===== src/rtl/mem_copy_pkg.sv =====
// Shared types and constants for the mem_copy block-copy engine.
package mem_copy_pkg;

  localparam int COUNT_BITS = 16;

  typedef enum logic [2:0] {
    IDLE,
    RD,
    LATCH,
    WR,
    FIN
  } state_t;

  // Idle/reset levels of the memory-port outputs.
  localparam logic        MEM_REQ_RST     = 1'b0;
  localparam logic        MEM_WRB_RST     = 1'b1;
  localparam int unsigned MEM_ADDRESS_RST = 0;
  localparam int unsigned MEM_WDATA_RST   = 0;

endpackage


===== src/rtl/mem_copy.sv =====
// Block-copy engine on the shared single-port SPRAM (one-cycle read latency).
// Optional block fill is enabled by defining MEM_COPY_FILL_EN.
module mem_copy
  import mem_copy_pkg::*;
#(
  parameter int BITS         = 16,
  parameter int ADDRESS_BITS = 16
) (
  input  logic                    CLK,
  input  logic                    RSTb,
  input  logic                    START,
  input  logic [ADDRESS_BITS-1:0] SRC_ADDR,
  input  logic [ADDRESS_BITS-1:0] DST_ADDR,
  input  logic [COUNT_BITS-1:0]   COUNT,
`ifdef MEM_COPY_FILL_EN
  input  logic                    FILL,
  input  logic [BITS-1:0]         FILL_VALUE,
`endif
  output logic                    BUSY,
  output logic                    DONE,
  output logic                    MEM_REQ,
  input  logic                    MEM_GNT,
  output logic [ADDRESS_BITS-1:0] MEM_ADDRESS,
  output logic [BITS-1:0]         MEM_WDATA,
  input  logic [BITS-1:0]         MEM_RDATA,
  output logic                    MEM_WRb
);

  state_t                  state, next_state;
  logic [ADDRESS_BITS-1:0] src, dst;
  logic [COUNT_BITS-1:0]   remaining;
  logic [BITS-1:0]         data;
  logic                    fill_start, fill_mode;

`ifdef MEM_COPY_FILL_EN
  assign fill_start = FILL;

  always_ff @(posedge CLK) begin
    if (!RSTb) begin
      fill_mode <= 1'b0;
    end else if (state == IDLE && START) begin
      fill_mode <= FILL;
    end
  end
`else
  assign fill_start = 1'b0;
  assign fill_mode  = 1'b0;
`endif

  // NOTE: next_state gets its default before the case so no path leaves it
  // unassigned; otherwise synthesis infers a latch.
  always_comb begin
    next_state = state;
    unique case (state)
      IDLE: begin
        if (START) begin
          if (COUNT == '0)     next_state = FIN;
          else if (fill_start) next_state = WR;
          else                 next_state = RD;
        end
      end
      RD:    if (MEM_GNT) next_state = LATCH;
      LATCH: next_state = WR;
      WR: begin
        if (MEM_GNT) begin
          if (remaining == COUNT_BITS'(1)) next_state = FIN;
          else if (fill_mode)              next_state = WR;
          else                             next_state = RD;
        end
      end
      FIN:     next_state = IDLE;
      default: next_state = IDLE;
    endcase
  end

  // NOTE: the data register is a single word, not a memory array, so it is
  // reset; MEM_WDATA is observed directly and must come out of reset at 0.
  always_ff @(posedge CLK) begin
    // NOTE: non-blocking assignments so every register samples pre-edge values.
    if (!RSTb) begin
      state     <= IDLE;
      src       <= ADDRESS_BITS'(MEM_ADDRESS_RST);
      dst       <= ADDRESS_BITS'(MEM_ADDRESS_RST);
      remaining <= '0;
      data      <= BITS'(MEM_WDATA_RST);
    end else begin
      state <= next_state;
      case (state)
        IDLE: begin
          if (START && COUNT != '0) begin
            src       <= SRC_ADDR;
            dst       <= DST_ADDR;
            remaining <= COUNT;
`ifdef MEM_COPY_FILL_EN
            if (FILL) data <= FILL_VALUE;
`endif
          end
        end
        // The read was issued in RD; its data is on the bus now regardless of grant.
        LATCH: begin
          data <= MEM_RDATA;
          src  <= src + 1'b1;
        end
        WR: begin
          if (MEM_GNT) begin
            dst       <= dst + 1'b1;
            remaining <= remaining - 1'b1;
          end
        end
        default: ;
      endcase
    end
  end

  // Only MEM_WRb looks at MEM_GNT combinationally; everything else is registered.
  assign BUSY        = (state != IDLE);
  assign DONE        = (state == FIN);
  assign MEM_REQ     = BUSY ? 1'b1 : MEM_REQ_RST;
  assign MEM_ADDRESS = (state == WR) ? dst : src;
  assign MEM_WDATA   = data;
  assign MEM_WRb     = (state == WR) ? ~MEM_GNT : MEM_WRB_RST;

endmodule


===== config.mk =====
export PLATFORM = ihp-sg13g2
export DESIGN_NAME = mem_copy
export DESIGN_NICKNAME = d
export VERILOG_FILES = /design/src/rtl/mem_copy_pkg.sv /design/src/rtl/mem_copy.sv
export SDC_FILE = /design/constraint.sdc
export NUM_CORES = 1
export LEC_CHECK = 0
export BUFFER_PORTS_ARGS = -buffer_cell sg13g2_buf_4
export CAP_MARGIN = 0
export CORE_UTILIZATION = 56
export CTS_CLUSTER_DIAMETER = 200
export DETAILED_ROUTE_END_ITERATION = 8
export GPL_TIMING_DRIVEN = 0
export PLACE_DENSITY_LB_ADDON = 0.25
export SLEW_MARGIN = 0
export SYNTH_ARGS = -nofsm -noshare
export SYNTH_HDL_FRONTEND = slang
export SYNTH_SLANG_ARGS = --single-unit

===== constraint.sdc =====
create_clock -name CLK -period 1.6 [get_ports CLK]
set_input_delay 0.08 -clock CLK [delete_from_list [all_inputs] [get_ports CLK]]
set_output_delay 0.08 -clock CLK [all_outputs]
set_load 0.03 [all_outputs]

==> impl_metrics.tcl, run 1 <==
set metrics [dict create \
    status "finished with violations" \
    hold_depth 4 \
    fin_util_pct 85.2 \
    r2r_slack_ns 0.02 \
    dr.pass1.iters 4 \
    taps 0 \
    syn-cell-area_sq_um 8150 \
    initial_core_util_pct 58.0 \
    rsz0062_at_grt "true" \
    drive_above_1_share_pct 21.8 \
    cts_root_buf "buf_4" \
    synthTopCellsByArea "dfrbpq_1 (40%), a21oi_1 (8.0%), o21ai_1 (7.2%)" \
    slew_viol_final 0 \
    hp-class "in -> reg" \
    grt_max_degree 17 \
    worstHoldEndpoint "dst[1]$_SDFFE_PN0P_" \
    antenna_found_initial 0 \
    synth_seq_cells 67 \
    dp_slack_ns -0.420 \
    synth_common_cells "a21oi_1 (72), nand2_1 (68), dfrbpq_1 (67)" \
    grt-ovfl-total 0 \
    worstMarginPinSlew_ns 0.309 \
    synth_top_area_cell "dfrbpq_1" \
    fin_crit_ns 1.60 \
    hpwl_um 17300 \
    rr_worst_depth 9 \
    cts_sinks 67 \
    clkLatencyLatePin_ns 0.34 \
    io_buffers 101 \
    n_antenna_cell 0 \
    rows 31 \
    seq_area_sq_um 3290 \
    multi_input_area_sq_um 4190 \
    synthDistinctLibCells 34 \
    antenna_left 0 \
    avgSynthCellArea_sq_um 14.3 \
    cp_max_fo 8 \
    grt_pass1_vias 5444 \
    relSlewSlack_pct 87.7 \
    routedWlPerCell_um 30.4 \
    required_ns 1.52 \
    die_w_um 156 \
    dieArea_sq_um 24200 \
    setup_tns_ns -0.000691 \
    synth_most_common_cell "a21oi_1" \
    drtIter0Drc 750 \
    clkTransAtPathRegs_ns 0.03 \
    cp-start-kind "register" \
    arrival_ns 1.52 \
    crit-reg2reg-capture "remaining[13]$_SDFFE_PN0P_" \
    pwr_density_cell_nw_per_um2 404 \
    fin_crit_sh_pct 100 \
    n_fill_cell 457 \
    peakVddDrop_mv 15.1 \
    tritoncts "built" \
    ys_warn_count 1 \
    io_pins 104 \
    r2r-start "state[0]$_SDFFE_PN0P_" \
    track_usage_pct 14.3 \
    hold_viol 0 \
    clk_path_buf_depth 2 \
    cap_violations 0 \
    dpl-instance-area_sq_um 10400 \
    synth_ff_type "dfrbpq_1" \
    grt_pass1_wl_um 38900 \
    synth_seq_area_share_pct 40.3 \
    leakagePower_nw 249 \
    viasPerCell 6.74 \
    final_cell_area_sq_um 12000 \
    cts_made_buffers 17 \
    setup_viol 1 \
    coreArea_sq_um 14100 \
    gp_congestion 0.507 \
    criticalPathCategory "reg -> out" \
    end_kind "output pin" \
    num_vias 5779 \
    syn_to_final_growth_pct 47.0 \
    clock_skew_ns 0.00574 \
    violations "max-fanout violations, negative setup slack" \
    p_total_w 0.00484 \
    drv_fanout 1 \
    die_h_um 156 \
    drc 0 \
    syn_inst 570 \
    hold_start "DST_ADDR[1]" \
    wl_um 26100 \
    post-route-worst-setup-slack_ns -0.000691 \
    timing.fmax_mhz 625 \
    h-tree-depth 4 \
    nNetsFinal 915 \
    yosysTopAreaCellShare_pct 40.3 \
]
what timing repair did:
| action | 4_1_cts | 5_1_grt |
|---|---|---|
| resized for setup | 51 | 19 |
| endpoints found under the hold margin | 34 | 1 |
| setup buffers | 11 | 15 |
| hold buffers | 34 | 1 |
| pin swaps | 2 | 6 |
| endpoints found under the setup margin | 47 | 66 |
cell usage in the layout, fill, tap and decap left out, drive strengths merged, types with 16 or more instances in the layout:
cell and n:
buf 234, a21oi 72, nand2 68, tiehi 67, dfrbpq 67, o21ai 65, nor2 37, dlygate4sd3 35
inv 33, nor3 22, or2 18, and2 16, a22oi 16, nor4 16
kinds of logic (layout without fill, tap and decap cells):
| kind of cell | count (synthesis) | count (layout) | synth area share, % |
|---|---|---|---|
| compound gates | 171 | 171 | 20.4 |
| xor+xnor | 2 | 2 | 0.356 |
| mux | 13 | 13 | 2.89 |
| simple gates | 236 | 236 | 27.5 |
| buf+inv | 80 | 302 | 8.43 |
| flops | 67 | 67 | 40.3 |
| other cells | 1 | 67 | 0.0890 |
per-stage QoR:
step,hold slack (ns),std cells
final,0.0156,858
after global routing,0.00903,858
after CTS,0.00514,848
after detailed placement,0.252,776
after global placement,0.251,737
after floorplan,0.186,636
final cells by class:
class                      count  share of cell area (%)
buffer                        56                    5.68
clock buffer                  17                    3.27
clock inverter                13                   0.590
inverter                      20                   0.908
multi-input combinational    422                    34.9
sequential                    67                    27.4
tie                           67                    4.06
timing repair buffer         196                    23.1
registers in the layout, indices dropped and copies added, names as in the netlist:
register and flops:
MEM_WDATA 16, dst 16, remaining 16, src 16
state 3
worst max-delay path, stage by stage, from the launching register on:
cell and delay, ns:
dfrbpq_2 0.20, nand3b_1 0.20, buf_4 0.14, buf_16 0.08, buf_16 0.07, buf_16 0.07
buf_16 0.07, buf_16 0.07, mux2_1 0.17, buf_8 0.10
report_power, final:
part / switching, W / internal [W]
Clock: 0.000551 / 0.000779
Sequential: 0.0000830 / 0.00243
Combinational: 0.000533 / 0.000471
how the worst max path moves through the flow:
stage	start	end	slack, ns	cells after the start
4_1_cts	state[2]$_SDFFE_PN0P_	MEM_ADDRESS[14]	-0.05	10
3_5_place_dp	state[2]$_SDFFE_PN0P_	MEM_ADDRESS[4]	-0.42	13
5_1_grt	state[2]$_SDFFE_PN0P_	MEM_ADDRESS[13]	-0.07	9
6_report	state[2]$_SDFFE_PN0P_	MEM_ADDRESS[13]	-0.0007	9
2_1_floorplan	remaining[2]$_SDFFE_PN0P_	remaining[14]$_SDFFE_PN0P_	0.36	7
3_3_place_gp	state[2]$_SDFFE_PN0P_	MEM_ADDRESS[12]	0.23	8
per-layer routing:
metal	global-route usage, %	wire, um	part of all wire [%]
Metal5	0	32	0.12
Metal4	2.07	3560	14
Metal3	19.8	10000	39
Metal2	37.8	12400	48
Power figures use the tool's default switching activity.
==> run 2, diff against run 1 <==
ABC_AREA = 1   (was unset)
CORE_UTILIZATION = 55   (was 56)
==> run 2 against run 1 <==
Against the previous run:
- the flow still finishes with violations (max-fanout violations, negative setup slack)
- combinational power grew to 3.0 times the previous value
- sequential power is 28% higher
- highest routed layer unchanged
- critical path depth is 3 higher
- clock skew is 0.00076 ns higher
- via count is 0.52% higher
- register-to-register slack worse by 0.16 ns
- power is 56% higher
- first-iteration DRC count is 12% higher
- sequential cell count stayed put
- count of clock-buffer cells in the layout stayed put
- largest cell class unchanged
- largest power group unchanged
- global-route usage is 0.23 points higher
- die area is 7.1% lower
==> impl_metrics.tcl, run 2 <==
set metrics [dict create \
    status "finished with violations" \
    violations "max-fanout violations, negative setup slack" \
    fin_crit_sh_pct 108 \
    drive_above_1_share_pct 26.0 \
    cp_max_fo 4 \
    syn_to_final_growth_pct 57.6 \
    grt_pass1_wl_um 35800 \
    r2r_slack_ns -0.14 \
    io_pins 104 \
    io_buffers 102 \
    synth_ff_type "dfrbpq_1" \
    worstMarginPinSlew_ns 0.273 \
    cts_made_buffers 17 \
    drtIter0Drc 842 \
    setup_viol 16 \
    arrival_ns 1.95 \
    syn_inst 525 \
    slew_viol_final 0 \
    synthDistinctLibCells 33 \
    die_w_um 150 \
    hold_start "DST_ADDR[14]" \
    h-tree-depth 4 \
    dpl-instance-area_sq_um 9450 \
    final_cell_area_sq_um 11500 \
    yosysTopAreaCellShare_pct 45.1 \
    rr_worst_depth 12 \
    cap_violations 0 \
    wl_um 28900 \
    worstPathCellList "nand2_2 -> nor3_2 -> nand4_1 -> nor3_2 -> nand4_1 -> buf_2 -> nor3_2 -> nand2_1 -> nand2_1 -> nand3_1 -> nand2_1 -> a21oi_2" \
    rows 30 \
    dieArea_sq_um 22500 \
    rsz0062_at_grt "true" \
    initial_core_util_pct 55.9 \
    die_h_um 150 \
    n_antenna_cell 0 \
    slowest_delay_ns 0.22 \
    path_delay_family "simple AND/OR/NAND/NOR gates" \
    clkLatencyLatePin_ns 0.34 \
    viasPerCell 6.87 \
    timing.fmax_mhz 576 \
    synthTopCellsByArea "dfrbpq_1 (45%), o21ai_1 (10%), a21oi_1 (9.0%)" \
    dp_slack_ns -0.540 \
    gp_congestion 0.508 \
    hpwl_um 15900 \
    cp-start-kind "register" \
    relSlewSlack_pct 89.1 \
    clock_skew_ns 0.00650 \
    antenna_found_initial 0 \
    path_buf_inv 1 \
    final_cell_mix "buf_4 (112), o21ai_1 (84), buf_1 (78)" \
    cts_root_buf "buf_4" \
    criticalPathCategory "reg -> reg" \
    grt_max_degree 17 \
    required_ns 1.81 \
    synth_top_area_cell "dfrbpq_1" \
    post-route-worst-setup-slack_ns -0.135 \
    cts_sinks 67 \
    synth_seq_area_share_pct 45.1 \
    synth_most_common_cell "o21ai_1" \
    end_kind "register" \
    ys_warn_count 1 \
    dr.pass1.iters 5 \
    syn-cell-area_sq_um 7280 \
    critPathLaunch "src[1]$_SDFFE_PN0P_" \
    track_usage_pct 14.5 \
    synth_common_cells "o21ai_1 (84), a21oi_1 (72), dfrbpq_1 (67)" \
    r2r-start "src[1]$_SDFFE_PN0P_" \
    clk_path_buf_depth 2 \
    hold_ws_ns 0.0126 \
    hold_depth 5 \
    hp-class "in -> reg" \
    leakagePower_nw 221 \
    num_vias 5809 \
    synth_seq_cells 67 \
    coreArea_sq_um 13000 \
    n_fill_cell 361 \
    clkTransAtPathRegs_ns 0.04 \
    taps 0 \
    fin_crit_ns 1.74 \
    peakVddDrop_mv 12.2 \
    hold_viol 0 \
    drc 0 \
    tritoncts "built" \
    pwr_density_cell_nw_per_um2 658 \
    worstHoldEndpoint "dst[14]$_SDFFE_PN0P_" \
    avgSynthCellArea_sq_um 13.9 \
    antenna_left 0 \
    dp_cells 723 \
    grt-ovfl-total 0 \
    fin_cells 845 \
    mostFrequentLayoutCell "buf_4" \
    crit-reg2reg-capture "src[15]$_SDFFE_PN0P_" \
    nNetsFinal 902 \
    drv_fanout 1 \
    routedWlPerCell_um 34.2 \
    grt_pass1_vias 4949 \
    cpMaxStageDelayCell "dfrbpq_2" \
]
## run 2: metal layers
layer | up-vias | wire (um) | GRT usage [%]
Metal5 | - | 128 | 0
Metal4 | 28 | 5610 | 3.46
Metal3 | 712 | 10300 | 19.1
Metal2 | 2668 | 12900 | 38.3
Metal1 | 2401 | - | -
## run 2: cells by family after synthesis
family / Yosys count / synth area share, %
AND/OR/NAND/NOR: 164 / 19.4
buffers and inverters: 104 / 9.55
multiplexers: 1 / 0.274
AO/OA/AOI/OAI: 185 / 25.0
other: 1 / 0.0998
flip-flops: 67 / 45.1
XOR/XNOR: 3 / 0.599
## run 2: layout make-up
type                            instances  area [sq um]  area share, %
Tie cell                               67           486           4.24
Multi-Input combinational cell        353          3410           29.8
Timing Repair Buffer                  225          2990           26.1
Inverter                               71           417           3.64
Sequential cell                        67          3300           28.8
Clock inverter                         13          70.8          0.617
Buffer                                 32           397           3.46
Clock buffer                           17           392           3.42
## run 2: worst max-delay path by stage
stage	to	slack (ns)	depth (start not counted)
after global placement	remaining[8]$_SDFFE_PN0P_	-0.09	12
after detailed placement	dst[4]$_SDFFE_PN0P_	-0.54	15
after CTS	MEM_ADDRESS[2]	0.002	10
after floorplan	dst[4]$_SDFFE_PN0P_	0.17	12
final	src[15]$_SDFFE_PN0P_	-0.14	12
after global routing	src[15]$_SDFFE_PN0P_	-0.23	12
## run 2: report_power, final
| part | total, W | switching [W] | internal (W) |
|---|---|---|---|
| registers | 0.00322 | 0.000298 | 0.00293 |
| logic | 0.00297 | 0.00177 | 0.00120 |
| clock network | 0.00136 | 0.000580 | 0.000779 |
| total | 0.00755 | 0.00264 | 0.00491 |
## run 2: stage by stage
stage | setup TNS, ns | utilization [%] | power, W
after floorplan | 0 | - | 0.00445
after global placement | -0.864 | 71.0 | 0.00519
after detailed placement | -11.43 | 72.7 | 0.00538
after CTS | 0 | 83.2 | 0.00687
after global routing | -2.20 | 88.2 | 0.00778
final | -0.889 | 88.2 | 0.00755
## run 2: timing repair
action	in CTS	in global routing
pin swaps	10	25
resized for setup	43	67
hold endpoints to repair	41	0
hold buffers	41	0
endpoints found under the setup margin	58	61
setup buffers	11	41
## run 2: tightest hold or removal path, cell delays in order
cell	delay, ns
buf_4	0.06
inv_1	0.03
a21oi_1	0.05
nand2_1	0.04
a21oi_1	0.06
